`config.mk`:
```
export PLATFORM = ihp-sg13g2
export DESIGN_NAME = tank_fill_ctrl
export DESIGN_NICKNAME = d
export VERILOG_FILES = /design/src/rtl/tank_fill_ctrl.sv
export SDC_FILE = /design/constraint.sdc
export NUM_CORES = 1
export LEC_CHECK = 0
export ABC_AREA = 1
export BUFFER_PORTS_ARGS = -buffer_cell sg13g2_buf_2
export CORE_MARGIN = 24
export CORE_UTILIZATION = 25
export DETAILED_ROUTE_END_ITERATION = 6
export PLACE_DENSITY = 0.53
export SETUP_SLACK_MARGIN = 0.1
export SLEW_MARGIN = 20
export SYNTH_ARGS = -nofsm -noshare
export SYNTH_HDL_FRONTEND = slang
export SYNTH_SLANG_ARGS = --single-unit
```
`constraint.sdc`:
```
create_clock -name clk -period 2 [get_ports clk]
set_clock_uncertainty 0.2 [all_clocks]
set_input_delay 0.1 -clock clk [delete_from_list [all_inputs] [get_ports clk]]
set_output_delay 0.1 -clock clk [all_outputs]
set_load 0.01 [all_outputs]
```
`src/rtl/tank_fill_ctrl.sv`:
```
// -----------------------------------------------------------------------------
// tank_fill_ctrl
//
// Closed-loop level controller that sits in front of the tank level counter.
// It takes a target level and issues single-cycle fill or consume pulses to the
// counter until the reported height matches the target, then reports done.
// It faults on a tank overflow/underflow error or when the per-operation pulse
// budget runs out.
//
// Each step is EVAL (1 cycle) -> PULSE (1 cycle) -> WAIT (GAP cycles). The WAIT
// phase gives the counter time to update height before it is compared again.
//
// Optional feature macro: TANK_AUTO_REFILL_EN
//   defined   : in DONE, if height + HYST < target (no wrap), a new fill
//               operation starts automatically.
//   undefined : DONE holds regardless of height drift.
//
// Parameters:
//   WIDTH      width of target, height and pulse_cnt
//   GAP        idle cycles after each pulse before height is re-compared (>= 1)
//   MAX_PULSES pulse budget per operation before timeout fault
//   HYST       refill hysteresis band (auto-refill builds only)
//
// Ports:
//   clk        system clock, rising edge
//   rst        asynchronous, active-high reset
//   start      request new operation; accepted only in IDLE or DONE
//   target     desired level, latched on an accepted start
//   height     current level from the tank counter
//   tank_error overflow/underflow flag from the tank counter
//   abort      cancel the current operation (ignored in FAULT)
//   fill       one-cycle fill pulse to the tank
//   consume    one-cycle consume pulse to the tank
//   busy       high in EVAL/PULSE/WAIT
//   done       high while in DONE
//   fault      high while in FAULT
//   fault_code 01 tank error, 10 timeout, 00 none
//   pulse_cnt  pulses issued in the current operation (saturating)
// -----------------------------------------------------------------------------
module tank_fill_ctrl #(
    parameter int WIDTH      = 8,
    parameter int GAP        = 2,
    parameter int MAX_PULSES = 255,
    parameter int HYST       = 4
) (
    input  logic             clk,
    input  logic             rst,
    input  logic             start,
    input  logic [WIDTH-1:0] target,
    input  logic [WIDTH-1:0] height,
    input  logic             tank_error,
    input  logic             abort,
    output logic             fill,
    output logic             consume,
    output logic             busy,
    output logic             done,
    output logic             fault,
    output logic [1:0]       fault_code,
    output logic [WIDTH-1:0] pulse_cnt
);

    typedef enum logic [2:0] {
        S_IDLE,
        S_EVAL,
        S_PULSE,
        S_WAIT,
        S_DONE,
        S_FAULT
    } state_e;

    localparam logic [1:0] FC_NONE    = 2'b00;
    localparam logic [1:0] FC_TANK    = 2'b01;
    localparam logic [1:0] FC_TIMEOUT = 2'b10;

    localparam int               GAP_W   = (GAP < 2) ? 1 : $clog2(GAP + 1);
    localparam logic [GAP_W-1:0] GAP_LD  = GAP_W'(GAP);
    localparam logic [WIDTH-1:0] MAX_CNT = WIDTH'(MAX_PULSES);

`ifdef TANK_AUTO_REFILL_EN
    localparam bit AUTO_REFILL = 1'b1;
`else
    localparam bit AUTO_REFILL = 1'b0;
`endif

    state_e             state_q, state_d;
    logic               dir_fill_q, dir_fill_d;   // 1: fill, 0: consume
    logic [WIDTH-1:0]   target_q, target_d;
    logic [WIDTH-1:0]   cnt_q, cnt_d;
    logic [GAP_W-1:0]   gap_q, gap_d;
    logic [1:0]         fc_q, fc_d;

    // Refill threshold, one bit wider so height + HYST cannot wrap.
    logic [WIDTH:0]     refill_sum;
    logic               refill_req;

    assign refill_sum = {1'b0, height} + (WIDTH + 1)'(HYST);
    assign refill_req = AUTO_REFILL && (refill_sum < {1'b0, target_q});

    // NOTE: every variable gets its hold value before the case statement, so
    // no path through the block leaves one unassigned and no latch is inferred.
    always_comb begin
        state_d    = state_q;
        dir_fill_d = dir_fill_q;
        target_d   = target_q;
        cnt_d      = cnt_q;
        gap_d      = gap_q;
        fc_d       = fc_q;

        if (abort && (state_q != S_FAULT)) begin
            state_d = S_IDLE;
            gap_d   = '0;
        end else if (tank_error && (state_q inside {S_EVAL, S_PULSE, S_WAIT, S_DONE})) begin
            state_d = S_FAULT;
            fc_d    = FC_TANK;
        end else begin
            case (state_q)
                S_IDLE: begin
                    if (start) begin
                        target_d = target;
                        cnt_d    = '0;
                        fc_d     = FC_NONE;
                        state_d  = S_EVAL;
                    end
                end

                S_EVAL: begin
                    if (height == target_q) begin
                        state_d = S_DONE;
                    end else if (cnt_q == MAX_CNT) begin
                        state_d = S_FAULT;
                        fc_d    = FC_TIMEOUT;
                    end else begin
                        // Direction is chosen afresh each step, so an external
                        // disturbance simply reverses it.
                        dir_fill_d = (height < target_q);
                        state_d    = S_PULSE;
                    end
                end

                S_PULSE: begin
                    if (cnt_q != '1) begin
                        cnt_d = cnt_q + 1'b1;
                    end
                    gap_d   = GAP_LD;
                    state_d = S_WAIT;
                end

                S_WAIT: begin
                    // The counter is loaded with GAP, so WAIT lasts GAP cycles.
                    if (gap_q <= GAP_W'(1)) begin
                        gap_d   = '0;
                        state_d = S_EVAL;
                    end else begin
                        gap_d = gap_q - 1'b1;
                    end
                end

                S_DONE: begin
                    if (start) begin
                        target_d = target;
                        cnt_d    = '0;
                        fc_d     = FC_NONE;
                        state_d  = S_EVAL;
                    end else if (refill_req) begin
                        cnt_d   = '0;
                        state_d = S_EVAL;
                    end
                end

                S_FAULT: begin
                    // Held until reset.
                end

                default: begin
                    state_d = S_IDLE;
                end
            endcase
        end
    end

    // NOTE: state registers use non-blocking assignments so every flop samples
    // the values from before this edge, independent of statement order.
    always_ff @(posedge clk or posedge rst) begin
        if (rst) begin
            state_q    <= S_IDLE;
            dir_fill_q <= 1'b0;
            target_q   <= '0;
            cnt_q      <= '0;
            gap_q      <= '0;
            fc_q       <= FC_NONE;
        end else begin
            state_q    <= state_d;
            dir_fill_q <= dir_fill_d;
            target_q   <= target_d;
            cnt_q      <= cnt_d;
            gap_q      <= gap_d;
            fc_q       <= fc_d;
        end
    end

    // Outputs decode registered state only; no input reaches an output
    // combinationally.
    assign fill       = (state_q == S_PULSE) &&  dir_fill_q;
    assign consume    = (state_q == S_PULSE) && !dir_fill_q;
    assign busy       = (state_q inside {S_EVAL, S_PULSE, S_WAIT});
    assign done       = (state_q == S_DONE);
    assign fault      = (state_q == S_FAULT);
    assign fault_code = fc_q;
    assign pulse_cnt  = cnt_q;

endmodule

```
== Word level (Yosys, flattened, before mapping) ==
Cells that the tools add are included.

* Input port bits: 21
* Output and inout port bits: 15
* Logic and storage cells: 69
* Register bits after elaboration: 24

* Bitwise gates (word level): 4
* $add $sub $neg: 2
* Multiplexer cells: 19
* Reduce and logical (&&, ||, !) cells: 18
* Equal/unequal tests: 18
* Order comparisons: 2

{| class="wikitable"
|+ Operator list
! operator !! number
|-
| $mux W3 || 6
|-
| $mux W8 || 2
|-
| $pmux W8 S2 || 1
|-
| $pmux W3 S5 || 1
|-
| $reduce_and A5 Y1 || 3
|-
| $mux W2 || 7
|-
| $reduce_bool A3 Y1 || 4
|-
| $ne A3 B3 Y1 const B || 3
|-
| $add A8 B1 Y8 const B || 1
|-
| $eq A8 B8 Y1 || 1
|-
| $eq A8 B8 Y1 const B || 1
|-
| $lt A8 B8 Y1 || 1
|-
| $ne A8 B8 Y1 const B || 1
|-
| $pmux W2 S2 || 2
|-
| $eq A3 B2 Y1 const B || 2
|-
| $eq A3 B3 Y1 const B || 2
|-
| $ne A3 B1 Y1 const B || 2
|-
| $logic_and A1 B1 Y1 || 4
|-
| $ne A2 B2 Y1 const B || 2
|-
| $ne A4 B1 Y1 const B || 1
|-
| $ne A4 B4 Y1 const B || 1
|-
| $not A1 Y1 || 4
|-
| $reduce_and A4 Y1 || 1
|-
| $reduce_bool A4 Y1 || 1
|-
| other kinds (9) || 9
|}

== Depth between registers and ports, before layout ==
Gate-level depths: netlist (run 1).

* Depth after elaboration: 6
* Mapped depth: 13
* Gate-level depth less buffers: 13

== Worst setup path before layout (run 1) ==
Ideal clock, no wire load.

* Kind: reg-to-reg
* From: register cnt_q[0], in the netlist pulse_cnt[0]
* To: register cnt_q[5], in the netlist pulse_cnt[5]
* Library setup time: 0.120 ns
* Period minus slack after synthesis: 1.424 ns
* Path slack: 0.576 ns
* Cell stages (with the launch flop): 11
* Arrival: 1.103 ns
* Required time: 1.680 ns
* Buffers on the path: 1
* Path through: dfrbpq_1 nand3_1 nor2_2 nand3_1 nor2_2 nand2_2 nand3_1 nand2_2 buf_8 nand3_1 nand2_1

* Word-level cells in the longest chain between the ends: 3
* Elaborated cells on any way between the ends: 6
* Those cells by class: 1 x add/sub; 2 x eq/ne; 2 x mux; 1 x reduce/logical

{| class="wikitable"
|+ Ends and longest elaborated chain
! what !! RTL line !! text
|-
| start, declared || 88 || <nowiki>logic [WIDTH-1:0] cnt_q, cnt_d;</nowiki>
|-
| start signal, assigned || 195 || <nowiki>cnt_q <= cnt_d;</nowiki>
|-
| $add A8 B1 Y8 or $ne A8 B8 Y1 (tied branches) || 142, 141 ||
|-
| $mux W8 or $ne A2 B2 Y1 (tied branches) || -- ||
|-
| $pmux W8 S2 or $reduce_and A5 Y1 (tied branches) || -- ||
|}

Parallel ways exist; a longest one is shown, timed or not. The select of a mux whose other input is x is not followed.
A chain may end at the register's enable or synchronous reset.

== Worst setup path after layout (run 1) ==
* From: register state_q[0]
* To: register cnt_q[3], in the netlist pulse_cnt[3]

* Word-level cells in the longest chain between the ends: 5
* Elaborated cells on any way between the ends: 17
* Those cells by class: 7 x eq/ne; 1 x mux; 2 x bitwise; 7 x reduce/logical

{| class="wikitable"
|+ Ends and longest elaborated chain
! what !! RTL line !! text
|-
| start, declared || 85 || <nowiki>state_e state_q, state_d;</nowiki>
|-
| start signal, assigned || 192 || <nowiki>state_q <= state_d;</nowiki>
|-
| $eq A3 B1 Y1 (tied with other cells) || 112 || <nowiki>end else if (tank_error && (state_q inside {S_EVAL, S_PULSE, S_WAIT, S_DONE})) begin</nowiki>
|-
| $reduce_bool A4 Y1 || 112 ||
|-
| $logic_and A1 B1 Y1 || 112 ||
|-
| $not A1 Y1 (no source line) || -- ||
|-
| $reduce_and A5 Y1 (no source line) || -- ||
|}

Parallel ways exist; a longest one is shown, timed or not.

==> results of run 1 <==
-- cells in the mapped netlist, drive strengths merged --
cell type / n
a22oi: 4
mux2: 2
a21o: 1
inv: 33
nor3: 2
nand2b: 6
nand3: 20
a21oi: 18
nand4: 2
nor2b: 5
buf: 2
nor2: 26
xnor2: 1
dfrbpq: 24
nand2: 53
o21ai: 4
-- sequential cells by signal (all words and copies together), names as in the netlist --
register / flops
pulse_cnt: 8
target_q: 8
state_q: 3
fault_code: 2
gap_q: 2
dir_fill_q: 1
-- repair_timing --
item / in CTS / in global routing
hold buffers: 10 / 0
setup buffers: 0 / 2
hold endpoints to repair: 14 / 0
endpoints found under the setup margin: 0 / 1
-- cell families after synthesis --
family | synth area share [%]
buf+inv | 8.24
flops | 44.8
compound gates | 9.75
mux | 1.38
xor+xnor | 0.554
simple gates | 35.2
-- power by group through the flow --
stage / registers, W / clock network, W / logic [W]
CTS: 0.000952 / 0.000205 / 0.000567
global placement: 0.000958 / 0 / 0.000552
floorplan: 0.000954 / 0 / 0.000387
finish: 0.000952 / 0.000195 / 0.000560
detailed placement: 0.000963 / 0 / 0.000547
global route: 0.000967 / 0.000224 / 0.000641
-- area by class of cell --
class	count	area, µm²	share of cell area [%]
Clock buffer	5	72.6	2.26
Timing Repair Buffer	53	546	17.0
Multi-Input combinational cell	144	1230	38.3
Inverter	33	183	5.71
Sequential cell	24	1180	36.7
-- tightest hold or removal path: stages --
cell      delay (ps)
buf_2             60
nand2b_1          80
nand2_1           70
nand2_1           40
nand2_1           40
-- worst paths after layout --
check	to	slack [ps]
min in group asynchronous	pulse_cnt[6]	30
hold / removal	dir_fill_q	20
hold reg to reg	fault_code[0]	90
setup / recovery	pulse_cnt[3]	330
max in group asynchronous	state_q[0]	1260
setup reg to reg	pulse_cnt[3]	330
-- per-stage QoR --
step,worst slack (ps),total power (W),std cells
6_report,326,0.00171,259
5_1_grt,132,0.00183,259
4_1_cts,261,0.00172,257
3_5_place_dp,269,0.00151,242
3_3_place_gp,277,0.00151,242
2_1_floorplan,576,0.00134,203
-- routing by layer --
layer | vias up | track usage, %
Metal5 | - | 0
Metal4 | 0 | 0
Metal3 | 3 | 6.16
Metal2 | 576 | 7.43
Metal1 | 775 | -
==> run_summary.xml, run 1 <==
<?xml version="1.0" encoding="UTF-8"?>
<metrics>
  <group name="timing">
    <metric name="worst_hold_slack" unit="ps">24.3</metric>
    <metric name="slew_viol_final" unit="">0</metric>
    <metric name="timing.final.hold_violations" unit="">0</metric>
    <metric name="worst-slew-pin-transition" unit="ps">237</metric>
    <metric name="timing.max_slew.rel_slack" unit="%">90.5</metric>
    <metric name="maximum_frequency_from_static_timing_analysis" unit="MHz">597</metric>
    <metric name="timing.setup.tns" unit="ps">0</metric>
    <metric name="final-setup-viol-count" unit="">0</metric>
    <metric name="finalCritPeriodShare" unit="%">83.7</metric>
    <metric name="period_minus_slack" unit="ps">1670</metric>
    <metric name="rsz_0062_raised_after_global_routing" unit="">no</metric>
    <metric name="drv_fanout" unit="">0</metric>
  </group>
  <group name="logic_synthesis">
    <metric name="postSynthNetCount" unit="">224</metric>
    <metric name="synth-seq-area-share" unit="%">44.8</metric>
    <metric name="mappedNetlistArea" unit="mm²">0.00262</metric>
    <metric name="synth.yosys.warnings" unit="">1</metric>
    <metric name="synth_cell_types" unit="">20</metric>
    <metric name="yosysTopAreaCellShare" unit="%">44.8</metric>
    <metric name="syn_area_per_cell" unit="µm²">12.9</metric>
    <metric name="post_synthesis_sequential_element_count" unit="">24</metric>
    <metric name="synth_area_leaders" unit="">dfrbpq_1 (45%), nand2_1 (14%), nand3_1 (6.9%)</metric>
    <metric name="synth_area_leader_cell" unit="">dfrbpq_1</metric>
    <metric name="netlist_instances" unit="">203</metric>
  </group>
  <group name="clock_network">
    <metric name="cts_buffers" unit="">5</metric>
    <metric name="clock-sinks" unit="">24</metric>
    <metric name="tritoncts_clock_tree" unit="">done</metric>
    <metric name="root_buffer" unit="">buf_4</metric>
    <metric name="clockBufferDepth" unit="">2</metric>
    <metric name="cts-htree-levels" unit="">2</metric>
    <metric name="clkTransAtPathRegs" unit="ps">50</metric>
    <metric name="clock_latency_at_the_later_pin_of_the_worst_skew_pair" unit="ps">190</metric>
    <metric name="post_cts_resized" unit="">0</metric>
  </group>
  <group name="cells_and_area">
    <metric name="post-route-cell-area" unit="mm²">0.00321</metric>
    <metric name="n_antenna_cell" unit="">0</metric>
    <metric name="final_common_cell" unit="">nand2_1</metric>
    <metric name="fin_nets" unit="">282</metric>
    <metric name="area_delta_synth_final" unit="%">22.4</metric>
    <metric name="most_used_cells_in_the_layout_excluding_fill_and_tap_cells" unit="">nand2_1 (50), buf_2 (35), inv_1 (31)</metric>
    <metric name="fill_cells" unit="">699</metric>
    <metric name="final_layout_size_suffix_gt1_share" unit="%">19.7</metric>
    <metric name="final_core_util" unit="%">31.9</metric>
  </group>
  <group name="worst_setup_path">
    <metric name="worst_r2r_startpoint" unit="">state_q[0]</metric>
    <metric name="cp_max_fo" unit="">8</metric>
    <metric name="cp_data_arrival_time" unit="ps">1550</metric>
    <metric name="worstPathCellList" unit="">nor2_1 -&gt; xnor2_1 -&gt; nand2_1 -&gt; inv_1 -&gt; nor2_2 -&gt; nand3_1 -&gt; nand2_2 -&gt; buf_1 -&gt; nand3_1 -&gt; nand2_1</metric>
    <metric name="worst-r2r-cell-count" unit="">10</metric>
    <metric name="worstSetupPathType" unit="">flop to flop</metric>
    <metric name="library_cell_contributing_the_largest_single_delay_on_the_critical_path" unit="">dfrbpq_1</metric>
    <metric name="crit_required" unit="ps">1880</metric>
    <metric name="cp.buffers_inverters" unit="">2</metric>
    <metric name="cp-end-kind" unit="">flop</metric>
    <metric name="timing.critical_path.max_delay_family" unit="">simple AND/OR/NAND/NOR gates</metric>
    <metric name="worst-path-stages" unit="">10</metric>
    <metric name="worst_path_largest_cell_delay" unit="ps">240</metric>
    <metric name="timing.critical_path.from_type" unit="">flop</metric>
    <metric name="critPathLaunch" unit="">state_q[0]</metric>
  </group>
  <group name="power">
    <metric name="power.sequential.fraction" unit="%">55.8</metric>
    <metric name="share_of_total_power_in_the_clock_network" unit="%">11.4</metric>
    <metric name="maximum_vdd_drop" unit="mV">5.90</metric>
    <metric name="p_int" unit="W">0.00121</metric>
    <metric name="power_per_cell_area" unit="mW/mm²">532</metric>
    <metric name="combinationalPowerShare" unit="%">32.8</metric>
    <metric name="switching_share" unit="%">29.2</metric>
    <metric name="leakage" unit="nW">436</metric>
    <metric name="power.net_switching" unit="W">0.000499</metric>
  </group>
  <group name="run">
    <metric name="timing.max_cap.violations" unit="">0</metric>
  </group>
  <group name="worst_hold_path">
    <metric name="worstHoldStart" unit="">height[7]</metric>
    <metric name="worstHoldPathCells" unit="">5</metric>
    <metric name="min_path_type" unit="">primary input to flop</metric>
  </group>
  <group name="grt">
    <metric name="overall_overflow_remaining_after_global_route" unit="">0</metric>
    <metric name="antenna_violations_before_repair" unit="">0</metric>
    <metric name="gr-usage-all-layers" unit="%">3.37</metric>
    <metric name="grt_first_pass_wirelength" unit="µm">8390</metric>
    <metric name="via_count_of_the_first_global_routing_pass" unit="">1449</metric>
    <metric name="grt_max_degree" unit="">9</metric>
  </group>
  <group name="route">
    <metric name="metal4_routed_wirelength" unit="µm">11</metric>
    <metric name="viasPerCell" unit="">5.23</metric>
    <metric name="detail-route-antenna-nets" unit="">0</metric>
    <metric name="initialDrtViolationCount" unit="">35</metric>
    <metric name="total_routed_wire_length_on_the_metal2_layer" unit="µm">2690</metric>
    <metric name="drc" unit="">0</metric>
    <metric name="detailedRoute.firstPassIterationCount" unit="">4</metric>
    <metric name="routed_wire_length_per_instance" unit="µm">20.8</metric>
    <metric name="postRouteWirelength" unit="µm">5390</metric>
    <metric name="vias" unit="">1354</metric>
    <metric name="metal3_routed_length" unit="µm">2690</metric>
    <metric name="routed.top_layer" unit="">Metal4</metric>
  </group>
  <group name="floorplan">
    <metric name="floorplan_die_area" unit="mm²">0.0226</metric>
    <metric name="tap-cell-count" unit="">0</metric>
    <metric name="area_of_the_core_region" unit="mm²">0.0100</metric>
    <metric name="ios" unit="">36</metric>
    <metric name="die_width" unit="µm">150</metric>
    <metric name="floorplan.initialDensity" unit="%">26.1</metric>
    <metric name="die_h" unit="µm">150</metric>
    <metric name="rows" unit="">26</metric>
  </group>
  <group name="placement">
    <metric name="buffer_ports.inserted" unit="">35</metric>
    <metric name="post_dp_cell_area" unit="mm²">0.00295</metric>
    <metric name="globalplace.congestion" unit="">0.489</metric>
    <metric name="dp_hpwl" unit="µm">4480</metric>
  </group>
  <group name="status">
    <metric name="run_status" unit="">finished clean</metric>
  </group>
</metrics>
Power figures use the tool's default switching activity.
==> inputs of run 2 (changes only) <==
--- a/config.mk
+++ b/config.mk
@@ -5,12 +5,12 @@
 export SDC_FILE = /design/constraint.sdc
 export NUM_CORES = 1
 export LEC_CHECK = 0
-export ABC_AREA = 1
+export ABC_AREA = 0
 export BUFFER_PORTS_ARGS = -buffer_cell sg13g2_buf_2
 export CORE_MARGIN = 24
 export CORE_UTILIZATION = 25
 export DETAILED_ROUTE_END_ITERATION = 6
-export PLACE_DENSITY = 0.53
+export PLACE_DENSITY = 0.52
 export SETUP_SLACK_MARGIN = 0.1
 export SLEW_MARGIN = 20
 export SYNTH_ARGS = -nofsm -noshare
==> constraint.sdc (replaced) <==
create_clock -name clk -period 1.7 [get_ports clk]
set_clock_uncertainty 0.2 [all_clocks]
set_input_delay 0.085 -clock clk [delete_from_list [all_inputs] [get_ports clk]]
set_output_delay 0.085 -clock clk [all_outputs]
set_load 0.01 [all_outputs]
==> run 2 against run 1 <==
Maximum frequency increased by 15%. Clock power up 18%. Register-to-register slack got worse by 80 ps. Flip-flop and latch count did not move. Clock-buffer cell count unchanged. Power fell by 6.2%. Non-clock buffer count grew 2. Critical endpoint is now state_q[1]. Highest routed layer unchanged.
==> run_summary.xml, run 2 <==
<?xml version="1.0" encoding="UTF-8"?>
<metrics>
  <group name="status">
    <metric name="run_status" unit="">finished clean</metric>
  </group>
  <group name="route">
    <metric name="initialDrtViolationCount" unit="">49</metric>
    <metric name="vias" unit="">1298</metric>
    <metric name="viasPerCell" unit="">5.77</metric>
    <metric name="postRouteWirelength" unit="µm">5640</metric>
    <metric name="detail-route-antenna-nets" unit="">0</metric>
    <metric name="drc" unit="">0</metric>
    <metric name="detailedRoute.firstPassIterationCount" unit="">4</metric>
    <metric name="routed_wire_length_per_instance" unit="µm">25.1</metric>
  </group>
  <group name="timing">
    <metric name="period_minus_slack" unit="ps">1460</metric>
    <metric name="finalCritPeriodShare" unit="%">85.7</metric>
    <metric name="maximum_frequency_from_static_timing_analysis" unit="MHz">686</metric>
    <metric name="timing.max_slew.rel_slack" unit="%">89.5</metric>
    <metric name="drv_fanout" unit="">0</metric>
    <metric name="slew_viol_final" unit="">0</metric>
    <metric name="timing.final.hold_violations" unit="">0</metric>
    <metric name="timing.setup.tns" unit="ps">0</metric>
    <metric name="final-setup-viol-count" unit="">0</metric>
    <metric name="postLayoutSetupSlackWorst" unit="ps">243</metric>
    <metric name="rsz_0062_raised_after_global_routing" unit="">no</metric>
    <metric name="worst-slew-pin-transition" unit="ps">264</metric>
  </group>
  <group name="run">
    <metric name="timing.max_cap.violations" unit="">0</metric>
  </group>
  <group name="clock_network">
    <metric name="cts-htree-levels" unit="">2</metric>
    <metric name="clock_latency_at_the_later_pin_of_the_worst_skew_pair" unit="ps">190</metric>
    <metric name="clkTransAtPathRegs" unit="ps">50</metric>
    <metric name="tritoncts_clock_tree" unit="">done</metric>
    <metric name="root_buffer" unit="">buf_4</metric>
    <metric name="cts_buffers" unit="">5</metric>
    <metric name="clock-sinks" unit="">24</metric>
    <metric name="clockBufferDepth" unit="">2</metric>
  </group>
  <group name="worst_setup_path">
    <metric name="cp_max_fo" unit="">8</metric>
    <metric name="crit_required" unit="ps">1580</metric>
    <metric name="cp_data_arrival_time" unit="ps">1330</metric>
    <metric name="cp-end-kind" unit="">flop</metric>
    <metric name="timing.critical_path.from_type" unit="">flop</metric>
    <metric name="worstSetupPathType" unit="">flop to flop</metric>
  </group>
  <group name="placement">
    <metric name="dp_hpwl" unit="µm">4570</metric>
    <metric name="globalplace.congestion" unit="">0.482</metric>
    <metric name="placement.setup.worst_slack" unit="ps">214</metric>
    <metric name="buffer_ports.inserted" unit="">35</metric>
  </group>
  <group name="floorplan">
    <metric name="rows" unit="">26</metric>
    <metric name="floorplan_die_area" unit="mm²">0.0232</metric>
    <metric name="area_of_the_core_region" unit="mm²">0.0102</metric>
    <metric name="tap-cell-count" unit="">0</metric>
    <metric name="die_h" unit="µm">152</metric>
    <metric name="ios" unit="">36</metric>
    <metric name="floorplan.initialDensity" unit="%">26.5</metric>
    <metric name="die_width" unit="µm">152</metric>
  </group>
  <group name="cells_and_area">
    <metric name="final_common_cell" unit="">buf_2</metric>
    <metric name="n_antenna_cell" unit="">0</metric>
    <metric name="fin_nets" unit="">248</metric>
    <metric name="final_layout_size_suffix_gt1_share" unit="%">20.9</metric>
    <metric name="area_delta_synth_final" unit="%">20.1</metric>
    <metric name="most_used_cells_in_the_layout_excluding_fill_and_tap_cells" unit="">buf_2 (35), dfrbpq_1 (24), o21ai_1 (19)</metric>
    <metric name="final_core_util" unit="%">31.8</metric>
    <metric name="fill_cells" unit="">706</metric>
  </group>
  <group name="logic_synthesis">
    <metric name="postSynthNetCount" unit="">191</metric>
    <metric name="syn_area_per_cell" unit="µm²">16.0</metric>
    <metric name="synth-seq-area-share" unit="%">43.3</metric>
    <metric name="netlist_instances" unit="">170</metric>
    <metric name="synth_area_leaders" unit="">dfrbpq_1 (43%), o21ai_1 (6.4%), mux2_1 (6.0%)</metric>
    <metric name="synth_area_leader_cell" unit="">dfrbpq_1</metric>
    <metric name="synth_cell_types" unit="">31</metric>
    <metric name="yosys_most_used_dff" unit="">dfrbpq_1</metric>
    <metric name="yosysMostFrequentCell" unit="">dfrbpq_1</metric>
    <metric name="yosysTopAreaCellShare" unit="%">43.3</metric>
    <metric name="synthTopCellsByCount" unit="">dfrbpq_1 (24), o21ai_1 (19), nor2_1 (18)</metric>
    <metric name="mappedNetlistArea" unit="mm²">0.00271</metric>
    <metric name="post_synthesis_sequential_element_count" unit="">24</metric>
    <metric name="synth.yosys.warnings" unit="">1</metric>
  </group>
  <group name="power">
    <metric name="leakage" unit="nW">446</metric>
    <metric name="power.net_switching" unit="W">0.000367</metric>
    <metric name="switching_share" unit="%">22.9</metric>
    <metric name="power_per_cell_area" unit="mW/mm²">491</metric>
    <metric name="power.sequential.fraction" unit="%">62.8</metric>
    <metric name="p_int" unit="W">0.00123</metric>
    <metric name="share_of_total_power_in_the_clock_network" unit="%">14.4</metric>
    <metric name="combinationalPowerShare" unit="%">22.8</metric>
    <metric name="maximum_vdd_drop" unit="mV">3.10</metric>
  </group>
  <group name="worst_hold_path">
    <metric name="min_path_type" unit="">primary input to async pin</metric>
  </group>
  <group name="grt">
    <metric name="grt_first_pass_wirelength" unit="µm">8990</metric>
    <metric name="via_count_of_the_first_global_routing_pass" unit="">1432</metric>
    <metric name="overall_overflow_remaining_after_global_route" unit="">0</metric>
    <metric name="gr-usage-all-layers" unit="%">3.42</metric>
    <metric name="grt_max_degree" unit="">9</metric>
    <metric name="antenna_violations_before_repair" unit="">0</metric>
  </group>
</metrics>
run 2: cells by family after synthesis:
kind of cell / share of synthesized area (%)
AOI/OAI and AO/OA: 11.0
xor gates and xnor gates: 6.42
buffers and inverters: 5.95
DFF: 43.3
muxes: 6.02
and+or+nand+nor: 27.2
run 2: area by class of cell:
class / instances / area, µm² / share of cell area, %
Clock buffer: 5 / 72.6 / 2.23
Inverter: 11 / 59.9 / 1.84
Timing Repair Buffer: 55 / 562 / 17.3
Multi-Input combinational cell: 130 / 1390 / 42.6
Sequential cell: 24 / 1180 / 36.1
run 2: routing by layer:
layer   track usage [%]  routed length, µm  up-vias
Metal5                0                  0        -
Metal4                0                 31        0
Metal3             5.68               2630       12
Metal2             8.30               2980      572
Metal1                -                  -      714
run 2: worst max-delay path: stages, from the launching register on:
cell and delay [ps]:
dfrbpq_1 270, nand3_1 120, buf_1 160, nor3_1 150
a221oi_1 180, buf_1 120, or3_1 140
run 2: power groups by stage:
stage	logic, W	clock network, W	registers, W
final	0.000364	0.000231	0.00100
after global routing	0.000418	0.000262	0.00102
after detailed placement	0.000347	0	0.00102
after global placement	0.000347	0	0.00102
after floorplan	0.000261	0	0.000997
after CTS	0.000366	0.000240	0.00101
run 2: stage by stage:
step | power [W] | instance area [µm²] | instances | hold WS [ps]
after global routing | 0.00170 | 3260 | 225 | 34.4
after global placement | 0.00136 | 2990 | 208 | 75.6
after detailed placement | 0.00137 | 2990 | 208 | 75.7
after floorplan | 0.00126 | 2710 | 170 | 13.0
final | 0.00160 | 3260 | 225 | 19.2
after CTS | 0.00161 | 3240 | 224 | 20.8
run 2: path summary, 6_finish.rpt:
check | from | to | slack (ps) | cells past startpoint
setup / recovery | pulse_cnt[0] | state_q[1] | 240 | 6
hold / removal | rst | pulse_cnt[5] | 20 | 2
setup reg to reg | pulse_cnt[0] | state_q[1] | 240 | 6
hold reg to reg | fault_code[0] | fault_code[0] | 110 | 2
max in group asynchronous | rst | pulse_cnt[2] | 990 | 3
min in group clk | tank_error | pulse_cnt[1] | 20 | 4
run 2: what timing repair did:
action / CTS / global route
endpoints found under the hold margin: 11 / 0
hold buffers: 11 / 0
gates resized for setup: 0 / 1
endpoints found under the setup margin: 0 / 2
setup buffers: 0 / 1
==> inputs of run 3 (changes only) <==
--- a/config.mk
+++ b/config.mk
@@ -7,8 +7,11 @@
 export LEC_CHECK = 0
 export ABC_AREA = 0
 export BUFFER_PORTS_ARGS = -buffer_cell sg13g2_buf_2
+export CORE_ASPECT_RATIO = 1.4
 export CORE_MARGIN = 24
 export CORE_UTILIZATION = 25
+export CTS_BUF_LIST = sg13g2_buf_4 sg13g2_buf_8
+export CTS_CLUSTER_SIZE = 8
 export DETAILED_ROUTE_END_ITERATION = 6
 export PLACE_DENSITY = 0.52
 export SETUP_SLACK_MARGIN = 0.1
==> run 3 against run 2 <==
Non-clock buffer count increased by 4. Critical endpoint is now fault_code[1]. Worst hold slack gained 35 ps. Sequential share of layout area down 0.42 points. Register-to-register slack gained 20 ps. Power increased by 0.14%. Largest cell class unchanged. Utilization increased by 0.20 points. Worst setup slack lost 42 ps.
==> run_summary.xml, run 3 (synthesized netlist as in run 2, its figures left out) <==
<?xml version="1.0" encoding="UTF-8"?>
<metrics>
  <group name="status">
    <metric name="run_status" unit="">finished clean</metric>
  </group>
  <group name="clock_network">
    <metric name="root_buffer" unit="">buf_4</metric>
    <metric name="clock_latency_at_the_later_pin_of_the_worst_skew_pair" unit="ps">190</metric>
    <metric name="clock-sinks" unit="">24</metric>
    <metric name="clockBufferDepth" unit="">2</metric>
    <metric name="clkTransAtPathRegs" unit="ps">50</metric>
    <metric name="post_cts_resized" unit="">0</metric>
    <metric name="cts_buffers" unit="">5</metric>
    <metric name="tritoncts_clock_tree" unit="">done</metric>
    <metric name="cts-htree-levels" unit="">2</metric>
  </group>
  <group name="power">
    <metric name="power.sequential.fraction" unit="%">62.3</metric>
    <metric name="switching_share" unit="%">22.8</metric>
    <metric name="p_int" unit="W">0.00124</metric>
    <metric name="leakage" unit="nW">450</metric>
    <metric name="maximum_vdd_drop" unit="mV">2.68</metric>
    <metric name="share_of_total_power_in_the_clock_network" unit="%">14.6</metric>
    <metric name="combinationalPowerShare" unit="%">23.1</metric>
    <metric name="power.net_switching" unit="W">0.000366</metric>
    <metric name="power_per_cell_area" unit="mW/mm²">486</metric>
  </group>
  <group name="route">
    <metric name="detailedRoute.firstPassIterationCount" unit="">4</metric>
    <metric name="detail-route-antenna-nets" unit="">0</metric>
    <metric name="total_routed_wire_length_on_the_metal2_layer" unit="µm">3180</metric>
    <metric name="drc" unit="">0</metric>
    <metric name="metal3_routed_length" unit="µm">2480</metric>
    <metric name="routed.top_layer" unit="">Metal4</metric>
    <metric name="vias" unit="">1285</metric>
    <metric name="initialDrtViolationCount" unit="">52</metric>
    <metric name="viasPerCell" unit="">5.61</metric>
    <metric name="routed_wire_length_per_instance" unit="µm">24.9</metric>
    <metric name="postRouteWirelength" unit="µm">5710</metric>
    <metric name="metal4_routed_wirelength" unit="µm">38</metric>
  </group>
  <group name="worst_setup_path">
    <metric name="critPathLaunch" unit="">height[7]</metric>
    <metric name="timing.critical_path.from_type" unit="">primary input</metric>
    <metric name="cp_data_arrival_time" unit="ps">1380</metric>
    <metric name="cp_max_fo" unit="">3</metric>
    <metric name="worstSetupPathType" unit="">primary input to flop</metric>
    <metric name="crit_required" unit="ps">1580</metric>
    <metric name="cp-end-kind" unit="">flop</metric>
    <metric name="worst_r2r_startpoint" unit="">target_q[2]</metric>
  </group>
  <group name="floorplan">
    <metric name="ios" unit="">36</metric>
    <metric name="floorplan_die_area" unit="mm²">0.0233</metric>
    <metric name="die_h" unit="µm">171</metric>
    <metric name="tap-cell-count" unit="">0</metric>
    <metric name="die_width" unit="µm">136</metric>
    <metric name="area_of_the_core_region" unit="mm²">0.0103</metric>
    <metric name="rows" unit="">31</metric>
    <metric name="floorplan.initialDensity" unit="%">26.4</metric>
  </group>
  <group name="timing">
    <metric name="timing.max_slew.rel_slack" unit="%">88.8</metric>
    <metric name="final-setup-viol-count" unit="">0</metric>
    <metric name="period_minus_slack" unit="ps">1500</metric>
    <metric name="rsz_0062_raised_after_global_routing" unit="">no</metric>
    <metric name="drv_fanout" unit="">0</metric>
    <metric name="finalCritPeriodShare" unit="%">88.2</metric>
    <metric name="timing.final.hold_violations" unit="">0</metric>
    <metric name="worst-slew-pin-transition" unit="ps">280</metric>
    <metric name="maximum_frequency_from_static_timing_analysis" unit="MHz">667</metric>
    <metric name="worst_hold_slack" unit="ps">53.8</metric>
    <metric name="slew_viol_final" unit="">0</metric>
    <metric name="timing.setup.tns" unit="ps">0</metric>
  </group>
  <group name="grt">
    <metric name="grt_first_pass_wirelength" unit="µm">8910</metric>
    <metric name="via_count_of_the_first_global_routing_pass" unit="">1371</metric>
    <metric name="grt_max_degree" unit="">9</metric>
    <metric name="overall_overflow_remaining_after_global_route" unit="">0</metric>
    <metric name="antenna_violations_before_repair" unit="">0</metric>
    <metric name="gr-usage-all-layers" unit="%">3.53</metric>
  </group>
  <group name="placement">
    <metric name="dp_hpwl" unit="µm">4660</metric>
    <metric name="globalplace.congestion" unit="">0.464</metric>
    <metric name="placed_cells_incl_taps" unit="">210</metric>
    <metric name="buffer_ports.inserted" unit="">35</metric>
    <metric name="post_dp_cell_area" unit="mm²">0.00300</metric>
  </group>
  <group name="cells_and_area">
    <metric name="most_used_cells_in_the_layout_excluding_fill_and_tap_cells" unit="">buf_2 (36), dfrbpq_1 (24), o21ai_1 (19)</metric>
    <metric name="final_core_util" unit="%">32.0</metric>
    <metric name="area_delta_synth_final" unit="%">21.5</metric>
    <metric name="final_cells" unit="">229</metric>
    <metric name="fill_cells" unit="">704</metric>
    <metric name="fin_nets" unit="">252</metric>
    <metric name="post-route-cell-area" unit="mm²">0.00329</metric>
    <metric name="final_layout_size_suffix_gt1_share" unit="%">20.5</metric>
    <metric name="n_antenna_cell" unit="">0</metric>
    <metric name="final_common_cell" unit="">buf_2</metric>
  </group>
  <group name="run">
    <metric name="timing.max_cap.violations" unit="">0</metric>
  </group>
  <group name="worst_hold_path">
    <metric name="worstHoldStart" unit="">height[3]</metric>
    <metric name="min_path_type" unit="">primary input to flop</metric>
  </group>
</metrics>
[run 3: worst max-delay path, stage by stage]
cell and delay [ps]:
dlygate4sd3_1 360, buf_2 100, xor2_1 100, nor4_1 230
and2_1 180, o21ai_1 70, and3_1 120, mux2_1 130
[run 3: area by class of cell]
| cell class | count | area (µm²) | area share (%) |
|---|---|---|---|
| multi-input cells | 130 | 1380 | 41.7 |
| inverters | 11 | 59.9 | 1.82 |
| flip-flops and latches | 24 | 1180 | 35.7 |
| clock buffers | 5 | 72.6 | 2.20 |
| repair buffers | 59 | 611 | 18.6 |
[run 3: through the flow]
step                setup slack [ps]  power [W]
floorplan                        343    0.00126
global placement                 279    0.00136
detailed placement               280    0.00137
CTS                              199    0.00162
global route                     124    0.00170
finish                           201    0.00160
[run 3: power groups by stage]
| stage | clock (W) | combinational [W] | sequential (W) |
|---|---|---|---|
| after floorplan | 0 | 0.000261 | 0.000997 |
| final | 0.000234 | 0.000370 | 0.000998 |
| after CTS | 0.000246 | 0.000374 | 0.00100 |
| after detailed placement | 0 | 0.000354 | 0.00101 |
| after global routing | 0.000269 | 0.000417 | 0.00102 |
| after global placement | 0 | 0.000354 | 0.00101 |
[run 3: path summary, 6_finish.rpt]
kind                       depth (start not counted)  slack [ps]       endpoint
setup / recovery                                   8         200  fault_code[1]
hold / removal                                     5          50     dir_fill_q
setup reg to reg                                   6         260  fault_code[1]
hold reg to reg                                    2         100  fault_code[0]
max in group asynchronous                          4         680       gap_q[1]
min in group asynchronous                          3         310   pulse_cnt[6]
[run 3: repair_timing]
action,in CTS,in global routing
setup endpoints to repair,0,1
setup buffers,0,1
hold buffers,13,0
endpoints found under the hold margin,14,0
[run 3: per-layer routing]
metal / track usage [%] / vias to the layer above
Metal1: - / 720
Metal2: 8.94 / 557
Metal3: 5.52 / 8
Metal4: 0 / 0
Metal5: 0 / -
